## config.mk

```make
export PLATFORM = asap7
export DESIGN_NAME = fdiv_arbiter
export DESIGN_NICKNAME = d
export VERILOG_FILES = /design/src/rtl/fdiv_arbiter.sv
export SDC_FILE = /design/constraint.sdc
export NUM_CORES = 1
export LEC_CHECK = 0
export BUFFER_PORTS_ARGS = -buffer_cell BUFx3_ASAP7_75t_R
export CAP_MARGIN = 20
export CORE_MARGIN = 0.5
export CORE_UTILIZATION = 40
export CORNER = BC
export DETAILED_ROUTE_END_ITERATION = 6
export PLACE_DENSITY = 0.75
export SETUP_SLACK_MARGIN = 20.0
export SYNTH_ARGS = -nofsm -noshare
export SYNTH_HDL_FRONTEND = slang
export SYNTH_SLANG_ARGS = --single-unit
```

## constraint.sdc

```tcl
# times in ps, capacitances in fF
create_clock -name clk_i -period 450 [get_ports clk_i]
set_clock_uncertainty 5 [all_clocks]
set_input_delay 22.5 -clock clk_i [delete_from_list [all_inputs] [get_ports clk_i]]
set_output_delay 22.5 -clock clk_i [all_outputs]
set_load 3 [all_outputs]
```

## src/rtl/fdiv_arbiter.sv

```systemverilog
// Two-requester round-robin front end for a shared FP divider: grants one op at a time,
// drives the divider, aborts with a quiet NaN on timeout and returns the result by handshake.
module fdiv_arbiter #(
    parameter int TAGW    = 5,
    parameter int TIMEOUT = 40
) (
    input  logic            clk_i,
    input  logic            reset_i,
    input  logic            req0Valid_i,
    output logic            req0Ready_o,
    input  logic [31:0]     req0Rs1_i,
    input  logic [31:0]     req0Rs2_i,
    input  logic [2:0]      req0Rm_i,
    input  logic [TAGW-1:0] req0Tag_i,
    input  logic            req1Valid_i,
    output logic            req1Ready_o,
    input  logic [31:0]     req1Rs1_i,
    input  logic [31:0]     req1Rs2_i,
    input  logic [2:0]      req1Rm_i,
    input  logic [TAGW-1:0] req1Tag_i,
    output logic            divEnable_o,
    output logic [31:0]     divRs1_o,
    output logic [31:0]     divRs2_o,
    output logic [2:0]      divRm_o,
    input  logic            divReady_i,
    input  logic [31:0]     divResult_i,
    output logic            rspValid_o,
    input  logic            rspReady_i,
    output logic            rspId_o,
    output logic [TAGW-1:0] rspTag_o,
    output logic [31:0]     rspData_o,
    output logic            rspTimeout_o
);

    localparam logic [31:0] QNAN         = 32'h7FC0_0000;
    localparam logic [7:0]  TIMEOUT_LOAD = 8'(TIMEOUT);

    typedef enum logic [2:0] {
        IDLE,
        ISSUE,
        WAIT,
        DRAIN,
        RESP
    } state_t;

    state_t          state_q;
    logic            lastGrant_q;
    logic [7:0]      count_q;
    logic            req0Ready_q;
    logic            req1Ready_q;
    logic            divEnable_q;
    logic [31:0]     divRs1_q;
    logic [31:0]     divRs2_q;
    logic [2:0]      divRm_q;
    logic            rspValid_q;
    logic            rspId_q;
    logic [TAGW-1:0] rspTag_q;
    logic [31:0]     rspData_q;
    logic            rspTimeout_q;

    logic            grantPending;
    logic            grantId_d;
    logic            xfer0;
    logic            xfer1;

    // On contention the requester that was not served last wins.
    always_comb begin
        grantPending = req0Valid_i || req1Valid_i;
        if (req0Valid_i && req1Valid_i) begin
            grantId_d = ~lastGrant_q;
        end else begin
            grantId_d = req1Valid_i;
        end
    end

    assign xfer0 = req0Ready_q && req0Valid_i;
    assign xfer1 = req1Ready_q && req1Valid_i;

    always_ff @(posedge clk_i or negedge reset_i) begin
        if (!reset_i) begin
            state_q      <= IDLE;
            lastGrant_q  <= 1'b1;
            count_q      <= '0;
            req0Ready_q  <= 1'b0;
            req1Ready_q  <= 1'b0;
            divEnable_q  <= 1'b0;
            divRs1_q     <= '0;
            divRs2_q     <= '0;
            divRm_q      <= '0;
            rspValid_q   <= 1'b0;
            rspId_q      <= 1'b0;
            rspTag_q     <= '0;
            rspData_q    <= '0;
            rspTimeout_q <= 1'b0;
        end else begin
            case (state_q)
                IDLE: begin
                    // Ready is a registered one-cycle pulse; the transfer lands on the edge closing it.
                    if (req0Ready_q || req1Ready_q) begin
                        req0Ready_q <= 1'b0;
                        req1Ready_q <= 1'b0;
                        if (xfer0 || xfer1) begin
                            divRs1_q    <= xfer1 ? req1Rs1_i : req0Rs1_i;
                            divRs2_q    <= xfer1 ? req1Rs2_i : req0Rs2_i;
                            divRm_q     <= xfer1 ? req1Rm_i  : req0Rm_i;
                            rspTag_q    <= xfer1 ? req1Tag_i : req0Tag_i;
                            rspId_q     <= xfer1;
                            lastGrant_q <= xfer1;
                            divEnable_q <= 1'b1;
                            state_q     <= ISSUE;
                        end
                    end else if (grantPending) begin
                        req0Ready_q <= ~grantId_d;
                        req1Ready_q <= grantId_d;
                    end
                end
                ISSUE: begin
                    count_q <= TIMEOUT_LOAD;
                    state_q <= WAIT;
                end
                WAIT: begin
                    count_q <= count_q - 8'd1;
                    if (divReady_i) begin
                        rspData_q    <= divResult_i;
                        rspTimeout_q <= 1'b0;
                        divEnable_q  <= 1'b0;
                        state_q      <= DRAIN;
                    end else if (count_q == 8'd1) begin
                        rspData_q    <= QNAN;
                        rspTimeout_q <= 1'b1;
                        divEnable_q  <= 1'b0;
                        state_q      <= DRAIN;
                    end
                end
                DRAIN: begin
                    rspValid_q <= 1'b1;
                    state_q    <= RESP;
                end
                RESP: begin
                    if (rspReady_i) begin
                        rspValid_q <= 1'b0;
                        state_q    <= IDLE;
                    end
                end
                default: begin
                    state_q <= IDLE;
                end
            endcase
        end
    end

    assign req0Ready_o  = req0Ready_q;
    assign req1Ready_o  = req1Ready_q;
    assign divEnable_o  = divEnable_q;
    assign divRs1_o     = divRs1_q;
    assign divRs2_o     = divRs2_q;
    assign divRm_o      = divRm_q;
    assign rspValid_o   = rspValid_q;
    assign rspId_o      = rspId_q;
    assign rspTag_o     = rspTag_q;
    assign rspData_o    = rspData_q;
    assign rspTimeout_o = rspTimeout_q;

endmodule

```

Yosys cells after proc, flatten, opt, wreduce, memory -nomap -nowiden
Cells that the tools add are included.
{ "word_totals": {"register_bits": 122, "in_bits": 182, "out_inout_bits": 110, "wordCells": 71} }
{ "classes": {"n_addsub": 1, "eq_ne": 9, "n_mux": 27, "n_bitwise": 2, "reduce_logical": 18} }
{ "op_table": {"columns": ["op", "n"], "rows": [
  ["$mux W32", 4],
  ["$mux W3", 6],
  ["$pmux W8 S2", 1],
  ["$pmux W3 S5", 1],
  ["$mux W1", 12],
  ["$reduce_bool A2 Y1", 5],
  ["$eq A8 B1 Y1 const B", 1],
  ["$reduce_and A4 Y1", 2],
  ["$sub A8 B1 Y8 const B", 1],
  ["$eq A3 B2 Y1 const B", 2],
  ["$ne A2 B2 Y1 const B", 3],
  ["$reduce_and A2 Y1", 3],
  ["$mux W5", 1],
  ["$pmux W1 S2", 2],
  ["$eq A3 B1 Y1 const B", 1],
  ["$eq A3 B3 Y1 const B", 1],
  ["$logic_and A1 B1 Y1", 3],
  ["$logic_not A3 Y1", 1],
  ["$logic_or A1 B1 Y1", 3],
  ["$ne A3 B3 Y1 const B", 1],
  ["$reduce_and A3 Y1", 1],
  ["$not A1 Y1", 2]
]} }

Longest topological paths before layout
Gate-level depths: netlist of run 1.
{ "logic_depth": {"word_depth": 5, "mapped_depth": 7} }

Worst setup path after synthesis of run 1
No wires, ideal clock.
{ "synth_timing": {"kind": "register to register", "startpoint": "reg count_q[5]", "endpoint": "reg rspData_q[22] (netlist: rspData_o[22])", "t_arrival_ps": 164.6, "setup_slack_ps": 265.7, "path_stages_with_launch": 6, "path_buffers": 1, "period_less_slack_ps": 184.3, "path_cell_list": "DFFASRHQNx1 AND4x1 AND5x2 OA21x2 BUFx2 OA22x2"} }
{ "synth_via": {"elab_chain_len": 3} }
{ "synth_rtl": {"columns": ["element", "line", "source"], "rows": [
  ["start: declaration", "48", "logic [7:0] count_q;"],
  ["start signal: assignment", "122", "count_q <= count_q - 8'd1;"],
  ["$eq A8 B1 Y1", "128", "end else if (count_q == 8'd1) begin"],
  ["$reduce_bool A2 Y1 (no line)", null, null],
  ["$reduce_and A2 Y1 (no line)", null, null],
  ["end signal: assignment", "124", "rspData_q <= divResult_i;"],
  ["end: declaration", "58", "logic [31:0] rspData_q;"]
]} }
No other way between the ends.
A chain may end at the register's enable or synchronous reset.

Worst setup path in the final report of run 1
{ "layout_timing": {"startpoint": "reg req1Ready_q (netlist: req1Ready_o)", "endpoint": "reg divRs2_q[9] (netlist: divRs2_o[9])"} }
{ "layout_via": {"elab_chain_len": 3, "word_cells_on_any_way": 5} }
{ "layout_rtl": {"columns": ["element", "line", "source"], "rows": [
  ["start: declaration", "50", "logic req1Ready_q;"],
  ["start signal: assignment", "114", "req1Ready_q <= grantId_d;"],
  ["$logic_and A1 B1 Y1", "77", "assign xfer1 = req1Ready_q && req1Valid_i;"],
  ["$logic_or A1 B1 Y1", "102", "if (xfer0 || xfer1) begin"],
  ["$reduce_and A3 Y1 (no line)", null, null],
  ["end signal: assignment", "104", "divRs2_q <= xfer1 ? req1Rs2_i : req0Rs2_i;"],
  ["end: declaration", "53", "logic [31:0] divRs2_q;"]
]} }
Parallel ways exist; a longest one is shown, timed or not.

==> impl_metrics.py, run 1 <==
metrics = {
    "setup_path": {
        "cp_cell_sequence": "BUFx3 > OR3x1 > OAI21x1 > BUFx2 > AOI21x1 > BUFx2",
        "rr_worst_depth": 6,
        "crit_required_ps": 500,
        "slowest_stage": "OR3x1",
        "crit_type": "reg2reg",
        "crit_path_end_kind": "flop",
        "crit_cells": 6,
        "path_max_fanout": 74,
        "crit_path_frequent_cell": "BUFx2",
        "slowest_delay_ps": 59,
        "start_kind": "flop",
        "crit_family": "buffers and inverters",
        "worstPathArrival_ps": 333,
        "path_buf_inv": 3,
    },
    "die": {
        "rows": 57,
        "core_area_um2": 239,
        "start_util": 0.407,
        "die_h_um": 16.6,
        "die_w_um": 16.6,
        "ios": 292,
        "die_area_um2": 275,
    },
    "synthesis": {
        "synth_cells": 680,
        "synth_area_leader_cell": "DFFASRHQNx1",
        "yosys_warnings": 1,
        "ys_types": 31,
        "synth_top_cell_area_share": 0.475,
        "ys_top_cells_by_area": "DFFASRHQNx1, AOI21x1, OAI21x1",
        "synth-seq-cells": 122,
        "syn_area_um2": 97.3,
        "yosysSeqAreaShare": 0.475,
        "synth.avg_cell_area_um2": 0.143,
    },
    "placed_design": {
        "io_buffers": 291,
        "hpwl_um": 1640,
        "gp_congestion": 0.551,
    },
    "final_layout": {
        "drive_gt1_frac": 0.564,
        "area_delta_synth_final_pct": 66.7,
        "nets": 1642,
        "nFillCells": 1094,
        "diodes": 0,
    },
    "route": {
        "wl_per_cell_um": 1.78,
        "antenna_left": 0,
        "viasPerCell": 6.21,
        "drc_errors": 0,
        "vias": 9855,
        "drt-initial-drc-count": 287,
        "finalWirelength_um": 2820,
        "first_pass_iters": 6,
    },
    "global_routing": {
        "grt_pass1_vias": 8844,
        "grt_max_degree": 77,
        "grt_pass1_wl_um": 4140,
        "grtUsageTotal": 0.113,
        "grt-ovfl-total": 0,
    },
    "sta": {
        "tightest_slew_ps": 292,
        "rsz0062_at_grt": "no",
        "setup_viol": 0,
        "fin_crit_ps": 283,
        "finalSetupTns_ps": 0,
        "hold_viol_final": 0,
        "fmax_mhz": 3530,
        "timing.final.crit_share": 0.629,
        "timing.final.max_slew_violations": 0,
        "slew_headroom": 0.0889,
        "hold-worst-slack_ps": 3.14,
    },
    "power": {
        "p_per_area_mw_per_mm2": 18000,
        "power_leakage_nw": 87.5,
        "vdd_drop_max_uv": 5190,
    },
    "clock_tree": {
        "htree_levels": 4,
        "cts_sinks": 122,
        "cts-resized-gates": 0,
        "cts-buffers-inserted": 17,
        "cts_tree": "done",
        "clk-insertion-delay-late_ps": 62,
        "clk_path_buf_depth": 2,
        "clk_pin_slew_ps": 11,
        "postCtsSetupBuffers": 0,
        "cts_root_buffer": "BUFx4",
    },
    "flow_run": {
        "cap_viol_max_count": 0,
    },
    "hold_path": {
        "hold_class": "in2async",
    },
    "status": {
        "status": "completed",
    },
}
final cells by class:
| class | instances | area (µm²) | area share |
|---|---|---|---|
| inverter | 119 | 5.25 | 0.0323 |
| clock inverter | 7 | 0.627 | 0.00386 |
| tie | 122 | 5.34 | 0.0329 |
| tap | 114 | 3.32 | 0.0205 |
| multi-input combinational | 380 | 41.1 | 0.253 |
| clock buffer | 25 | 4.80 | 0.0296 |
| sequential | 122 | 46.2 | 0.285 |
| timing repair buffer | 698 | 55.6 | 0.342 |
synth_stat cells:
cell / n
AND2x2: 1
AND2x4: 1
AND3x1: 4
AND4x1: 5
AND5x1: 1
AND5x2: 1
AO21x1: 6
AO22x1: 3
AO32x1: 23
AOI21x1: 74
AOI22x1: 2
BUFx2: 47
BUFx3: 3
BUFx4f: 5
BUFx6f: 3
DFFASRHQNx1: 122
INVx1: 116
INVx2: 3
NAND2x1: 11
NAND2x2: 1
NOR2x1: 4
NOR2x2: 1
OA211x2: 1
OA21x2: 77
OA22x2: 11
OAI21x1: 74
OAI22x1: 3
OR2x2: 1
OR3x1: 73
TIEHIx1: 1
XOR2x2: 2
metal layers:
layer	wire, µm	up-vias	share of wire	global-route usage
M1	-	3744	-	-
M2	922	5225	0.33	0.249
M3	1460	741	0.52	0.229
M4	351	145	0.12	0.0522
M5	84	0	0.030	0.0226
M6	0	0	0	0
M7	0	-	0	0
through the flow:
| step | power, mW | instances | instance area (µm²) | setup slack, ps | utilization |
|---|---|---|---|---|---|
| floorplan | 1.76 | 801 | 103 | 266 | - |
| global placement | 2.12 | 1157 | 128 | 202 | 0.533 |
| detailed placement | 2.13 | 1158 | 128 | 196 | 0.534 |
| CTS | 2.79 | 1429 | 151 | 177 | 0.630 |
| global route | 3.01 | 1587 | 162 | 164 | 0.678 |
| finish | 2.92 | 1587 | 162 | 167 | 0.678 |
sequential cells by signal, summed over array words and instances, names as in the netlist, 3 cells and up:
| name | cells |
|---|---|
| divRm_o | 3 |
| divRs2_o | 32 |
| rspData_o | 32 |
| count_q | 8 |
| state_q | 3 |
| divRs1_o | 32 |
| rspTag_o | 5 |
report_power, final:
group	total, mW	internal [mW]	switching [mW]	leakage (nW)
Clock	0.484	0.304	0.180	4.98
Combinational	1.63	0.827	0.803	67.7
Sequential	0.802	0.688	0.114	14.7
Total	2.92	1.82	1.10	87.5
kinds of logic after synthesis:
family                 share of synthesized area
AO/OA/AOI/OAI                              0.320
other                                   0.000449
buffers and inverters                      0.102
XOR/XNOR                                 0.00330
flip-flops                                 0.475
AND/OR/NAND/NOR                           0.0984
worst paths after layout:
path / start / slack (ps) / to
worst max-delay path: req1Ready_o / 167 / divRs2_o[9]
worst min-delay path: reset_i / 3 / divRs1_o[14]
worst max register to register: req1Ready_o / 167 / divRs2_o[9]
worst min register to register: rspId_o / 35 / rspId_o
max in group asynchronous: reset_i / 348 / lastGrant_q
min in group clk_i: rspReady_i / 4 / rspValid_o
cell usage in the layout, fill, tap and decap left out, types with 2 or more instances in the layout:
master and n:
INVx5 2, OR3x1 73, OA21x2 77, OAI21x1 74, AND3x1 4, AOI22x1 2, OA22x2 11, BUFx10 16
BUFx8 2, INVx1 116, AO22x1 3, BUFx12 4, AOI21x1 74, DFFASRHQNx1 122, XOR2x2 2, AO21x1 6
NOR2x1 3, NOR2x2 2, TIEHIx1 122, INVx2 3, OAI22x1 3, AO32x1 23, BUFx2 399, INVx4 4
NAND2x1 11, AND4x1 5, BUFx3 299
worst reg2reg max path, stage by stage (launching register included):
cell and delay (ps):
DFFASRHQNx1 45, BUFx3 31, OR3x1 146, OAI21x1 7, BUFx2 18, AOI21x1 7
BUFx2 17
repair_timing:
item,4_1_cts,5_1_grt
endpoints found under the setup margin,0,0
hold buffers,239,158
hold endpoints to repair,145,47
Note: power is estimated with default switching activity, not from simulation.
==> inputs of run 2 (changes only) <==
--- a/config.mk
+++ b/config.mk
@@ -11,7 +11,7 @@
 export CORE_UTILIZATION = 40
 export CORNER = BC
 export DETAILED_ROUTE_END_ITERATION = 6
-export PLACE_DENSITY = 0.75
+export PLACE_DENSITY = 0.77
 export SETUP_SLACK_MARGIN = 20.0
 export SYNTH_ARGS = -nofsm -noshare
 export SYNTH_HDL_FRONTEND = slang
==> constraint.sdc (replaced) <==
# times in ps, capacitances in fF
create_clock -name clk_i -period 260 [get_ports clk_i]
set_clock_uncertainty 5 [all_clocks]
set_input_delay 13 -clock clk_i [delete_from_list [all_inputs] [get_ports clk_i]]
set_output_delay 13 -clock clk_i [all_outputs]
set_load 3 [all_outputs]
==> impl_metrics.py, run 2 (same netlist as run 1, synthesis figures left out) <==
metrics = {
    "setup_path": {
        "start_kind": "flop",
        "slowest_delay_ps": 58,
        "path_buf_inv": 3,
        "path_max_fanout": 74,
        "crit_type": "reg2reg",
        "regToRegStartpoint": "req1Ready_o",
        "cp_cell_sequence": "BUFx6f > OR3x1 > OAI21x1 > BUFx2 > AOI21x1 > BUFx2",
        "crit_path_end_kind": "flop",
        "startpoint": "req1Ready_o",
        "crit_family": "simple AND/OR/NAND/NOR gates",
        "worstPathArrival_ps": 319,
        "slowest_stage": "OR3x1",
        "crit_required_ps": 311,
        "crit_path_frequent_cell": "BUFx2",
    },
    "route": {
        "first_pass_iters": 4,
        "wl_per_cell_um": 1.92,
        "finalWirelength_um": 3260,
        "viasPerCell": 6.33,
        "drt-initial-drc-count": 224,
        "antenna_left": 0,
        "drc_errors": 0,
        "vias": 10700,
    },
    "clock_tree": {
        "htree_levels": 4,
        "clk_pin_slew_ps": 12,
        "clk-insertion-delay-late_ps": 63,
        "cts-buffers-inserted": 17,
        "cts_sinks": 122,
        "cts_root_buffer": "BUFx4",
        "cts_tree": "done",
        "clk_path_buf_depth": 2,
    },
    "final_layout": {
        "area_delta_synth_final_pct": 76.2,
        "diodes": 0,
        "drive_gt1_frac": 0.594,
        "design_area_um2": 171,
        "mostFrequentLayoutCells": "BUFx2, BUFx3, DFFASRHQNx1, TIEHIx1, INVx1",
        "final_common_cell": "BUFx2",
        "nets": 1753,
    },
    "power": {
        "power_frac_seq": 0.271,
        "finalPower_mw": 5.13,
        "comb_power_share": 0.576,
        "power_leakage_nw": 92.8,
        "p_int_mw": 3.10,
        "power_frac_clock": 0.153,
        "swShare": 0.395,
        "switchingPower_mw": 2.03,
        "p_per_area_mw_per_mm2": 29900,
        "vdd_drop_max_uv": 9710,
    },
    "flow_run": {
        "cap_viol_max_count": 0,
    },
    "sta": {
        "tightest_slew_ps": 267,
        "timing.final.max_slew_violations": 0,
        "slew_headroom": 0.165,
        "setup_ws_ps": -8.31,
        "hold-worst-slack_ps": 1.49,
        "fin_crit_ps": 268,
        "setup_viol": 19,
        "rsz0062_at_grt": "no",
        "hold_viol_final": 0,
        "fmax_mhz": 3730,
        "timing.final.crit_share": 1.03,
    },
    "global_routing": {
        "grt_pass1_wl_um": 4250,
        "grt_pass1_vias": 8888,
        "grtUsageTotal": 0.116,
        "grt-ovfl-total": 0,
        "grt_max_degree": 77,
    },
    "placed_design": {
        "place_area_um2": 129,
        "hpwl_um": 1650,
        "gp_congestion": 0.543,
        "io_buffers": 291,
    },
    "hold_path": {
        "hold_class": "in2reg",
        "hp-start": "req1Rs2_i[18]",
    },
    "status": {
        "violations": "negative setup slack",
        "status": "complete, but fails checks",
    },
    "die": {
        "die_w_um": 16.6,
        "die_area_um2": 275,
        "rows": 57,
        "ios": 292,
        "die_h_um": 16.6,
        "core_area_um2": 239,
        "start_util": 0.407,
    },
}
==> run 2: area by class of cell <==
type                            instances  area [µm²]
Inverter                              119        5.25
Sequential cell                       122        46.2
Timing Repair Buffer                  808        64.0
Fill cell                             929        67.9
Multi-Input combinational cell        381        41.2
Tap cell                              114        3.32
Clock inverter                         15        2.67
Tie cell                              122        5.34
Clock buffer                           17        3.37
==> run 2: final timing paths <==
path                       depth (start not counted)           end  slack, ps
setup / recovery                                   6   divRs2_o[8]         -8
hold / removal                                     6  divRs2_o[18]          1
setup reg to reg                                   6   divRs2_o[8]         -8
hold reg to reg                                    1    count_q[1]         42
max in group asynchronous                          6   lastGrant_q        132
min in group asynchronous                          6  divRs1_o[12]         13
==> run 2: power groups by stage <==
stage	registers (mW)	logic, mW	clock network, mW
floorplan	1.36	1.69	0
global placement	1.39	2.28	0
detailed placement	1.40	2.29	0
CTS	1.38	2.61	0.788
global route	1.40	3.05	0.817
finish	1.39	2.96	0.786
==> run 2: worst min-delay path, stage by stage <==
cell	delay, ps
BUFx3	10
OR3x1	20
OAI21x1	5
BUFx2	12
AOI21x1	6
BUFx2	12
==> run 2: what timing repair did <==
item / 4_1_cts / 5_1_grt
hold buffers: 240 / 255
setup buffers: 0 / 5
endpoints found under the setup margin: 0 / 37
endpoints found under the hold margin: 165 / 161
resized for setup: 0 / 3
==> run 2: per-stage QoR <==
stage	util	worst slack, ps	setup TNS (ps)	cells
after floorplan	-	75.7	0	801
after global placement	0.538	50.6	0	1165
after detailed placement	0.538	47.3	0	1165
after CTS	0.636	32.1	0	1437
after global routing	0.716	19.7	0	1698
final	0.716	-8.31	-97.7	1698
==> run 2: per-layer routing <==
metal	up-vias	wire length [µm]	GRT usage
M7	-	0	0
M6	0	0	0
M5	2	124	0.0278
M4	173	432	0.0431
M3	984	1700	0.230
M2	5616	1000	0.268
M1	3968	-	-
==> inputs of run 3 (changes only) <==
--- a/config.mk
+++ b/config.mk
@@ -5,6 +5,7 @@
 export SDC_FILE = /design/constraint.sdc
 export NUM_CORES = 1
 export LEC_CHECK = 0
+export ABC_AREA = 1
 export BUFFER_PORTS_ARGS = -buffer_cell BUFx3_ASAP7_75t_R
 export CAP_MARGIN = 20
 export CORE_MARGIN = 0.5
@@ -12,6 +13,7 @@
 export CORNER = BC
 export DETAILED_ROUTE_END_ITERATION = 6
 export PLACE_DENSITY = 0.77
+export RECOVER_POWER = 100
 export SETUP_SLACK_MARGIN = 20.0
 export SYNTH_ARGS = -nofsm -noshare
 export SYNTH_HDL_FRONTEND = slang
==> impl_metrics.py, run 3 <==
metrics = {
    "route": {
        "finalWirelength_um": 3390,
        "drt-initial-drc-count": 161,
        "vias": 10900,
        "drc_errors": 0,
        "wl_per_cell_um": 1.88,
        "antenna_left": 0,
        "viasPerCell": 6.05,
        "first_pass_iters": 4,
    },
    "clock_tree": {
        "cts_sinks": 122,
        "htree_levels": 4,
        "postCtsSetupBuffers": 0,
        "clk_path_buf_depth": 2,
        "cts_root_buffer": "BUFx4",
        "clk_pin_slew_ps": 11,
        "clk-insertion-delay-late_ps": 61,
        "cts_tree": "done",
        "cts-buffers-inserted": 17,
    },
    "sta": {
        "fin_crit_ps": 292,
        "tightest_slew_ps": 266,
        "setup_viol": 27,
        "timing.final.max_slew_violations": 0,
        "fmax_mhz": 3430,
        "setup_ws_ps": -31.9,
        "finalSetupTns_ps": -333,
        "slew_headroom": 0.170,
        "timing.final.crit_share": 1.12,
        "hold_viol_final": 0,
        "rsz0062_at_grt": "yes",
    },
    "power": {
        "finalPower_mw": 5.00,
        "vdd_drop_max_uv": 10300,
        "p_per_area_mw_per_mm2": 28700,
        "power_leakage_nw": 87.6,
    },
    "final_layout": {
        "final_common_cell": "BUFx2",
        "drive_gt1_frac": 0.530,
        "diodes": 0,
        "nets": 1853,
        "nFillCells": 1043,
        "area_delta_synth_final_pct": 74.2,
        "mostFrequentLayoutCells": "BUFx2, BUFx3, OAI21x1, INVx1",
    },
    "synthesis": {
        "synthArstFlopShare": 1.00,
        "synth.avg_cell_area_um2": 0.137,
        "ys.flop_type": "DFFASRHQNx1",
        "synth_cells": 729,
        "ys_types": 26,
        "synth_top_cell_area_share": 0.462,
        "synth_area_leader_cell": "DFFASRHQNx1",
        "synth-seq-cells": 122,
        "synth_common_cells": "OAI21x1, INVx1, DFFASRHQNx1, NAND2x1, AO21x1",
        "yosysSeqAreaShare": 0.462,
        "ys_top_cells_by_area": "DFFASRHQNx1, OAI21x1, NAND2x1",
        "yosysMostFrequentCell": "OAI21x1",
        "syn_area_um2": 100,
        "yosys_warnings": 1,
    },
    "setup_path": {
        "crit_required_ps": 242,
        "path_max_fanout": 74,
        "path_buf_inv": 3,
        "crit_path_end_kind": "primary output",
        "crit_type": "reg2out",
        "crit_family": "buffers and inverters",
        "worstPathArrival_ps": 274,
        "start_kind": "flop",
        "slowest_delay_ps": 47,
        "slowest_stage": "DFFASRHQNx1",
        "cp_cell_sequence": "INVx2 > BUFx4 > BUFx3",
    },
    "die": {
        "die_h_um": 16.8,
        "start_util": 0.406,
        "rows": 58,
        "die_area_um2": 283,
        "die_w_um": 16.8,
        "core_area_um2": 247,
        "ios": 292,
    },
    "global_routing": {
        "grt_pass1_wl_um": 4150,
        "grt_pass1_vias": 8999,
        "grt-ovfl-total": 0,
        "grt_max_degree": 75,
        "grtUsageTotal": 0.112,
    },
    "hold_path": {
        "hold_class": "in2reg",
    },
    "placed_design": {
        "hpwl_um": 1700,
        "io_buffers": 291,
        "gp_congestion": 0.549,
    },
    "flow_run": {
        "cap_viol_max_count": 0,
    },
    "status": {
        "violations": "negative setup slack",
        "status": "complete, but fails checks",
    },
}
## run 3: path summary, 6_finish.rpt
| kind | startpoint | to | slack, ps | cells after the start |
|---|---|---|---|---|
| hold reg to reg | count_q[5] | count_q[5] | 35 | 1 |
| hold / removal | divReady_i | rspTimeout_o | 3 | 4 |
| setup reg to reg | req1Ready_o | divRs2_o[2] | -26 | 8 |
| min in group asynchronous | reset_i | rspData_o[2] | 16 | 6 |
| setup / recovery | req1Ready_o | req1Ready_o | -32 | 3 |
| max in group asynchronous | reset_i | lastGrant_q | 160 | 6 |
## run 3: stage by stage
stage          area [µm²]  hold WS, ps  utilization  setup WS (ps)  instances
2_1_floorplan         105        -17.8            -           87.1        850
3_3_place_gp          132         22.2        0.533           60.2       1227
3_5_place_dp          132         22.6        0.533           56.2       1227
4_1_cts               156        -41.1        0.631           27.5       1515
5_1_grt               174         1.79        0.707          -30.7       1800
6_report              174         3.41        0.707          -31.9       1800
## run 3: per-layer routing
layer	vias to the layer above	global-route usage	wire, µm
M3	862	0.238	1860
M6	0	0	0
M1	4069	-	-
M2	5689	0.237	966
M7	-	0	0
M5	0	0.0355	231
M4	264	0.0380	336
## run 3: worst reg2reg max path: stages, from the launching register on
cell         delay (ps)
DFFASRHQNx1          47
INVx2                13
BUFx4                36
AO21x1              100
BUFx2                16
OAI21x1               8
BUFx2                22
OAI21x1               9
BUFx2                14
## run 3: timing repair
item                                    in CTS  in global routing
endpoints found under the setup margin       1                  3
gates resized for setup                      1                  1
hold endpoints to repair                   149                128
hold buffers                               256                285
## run 3: final cells by class
cell class / count / area (µm²) / area share
Tap cell: 116 / 3.38 / 0.0194
Clock inverter: 8 / 0.656 / 0.00376
Timing Repair Buffer: 849 / 64.9 / 0.372
Sequential cell: 122 / 46.2 / 0.265
Tie cell: 122 / 5.34 / 0.0306
Multi-Input combinational cell: 420 / 43.1 / 0.247
Inverter: 139 / 6.14 / 0.0352
Clock buffer: 24 / 4.72 / 0.0271
## run 3: kinds of logic (layout without fill, tap and decap cells)
kind of cell,after synthesis,count (layout),synth area share
compound gates,274,274,0.297
xor+xnor,2,2,0.00320
buf+inv,186,1020,0.106
flops,122,122,0.462
other cells,1,122,0.000437
simple gates,144,144,0.131
## run 3: power breakdown
group / leakage (nW) / switching [mW] / internal, mW
registers: 13.9 / 0.194 / 1.17
logic: 68.7 / 1.54 / 1.27
clock network: 4.94 / 0.314 / 0.522
total: 87.6 / 2.05 / 2.95
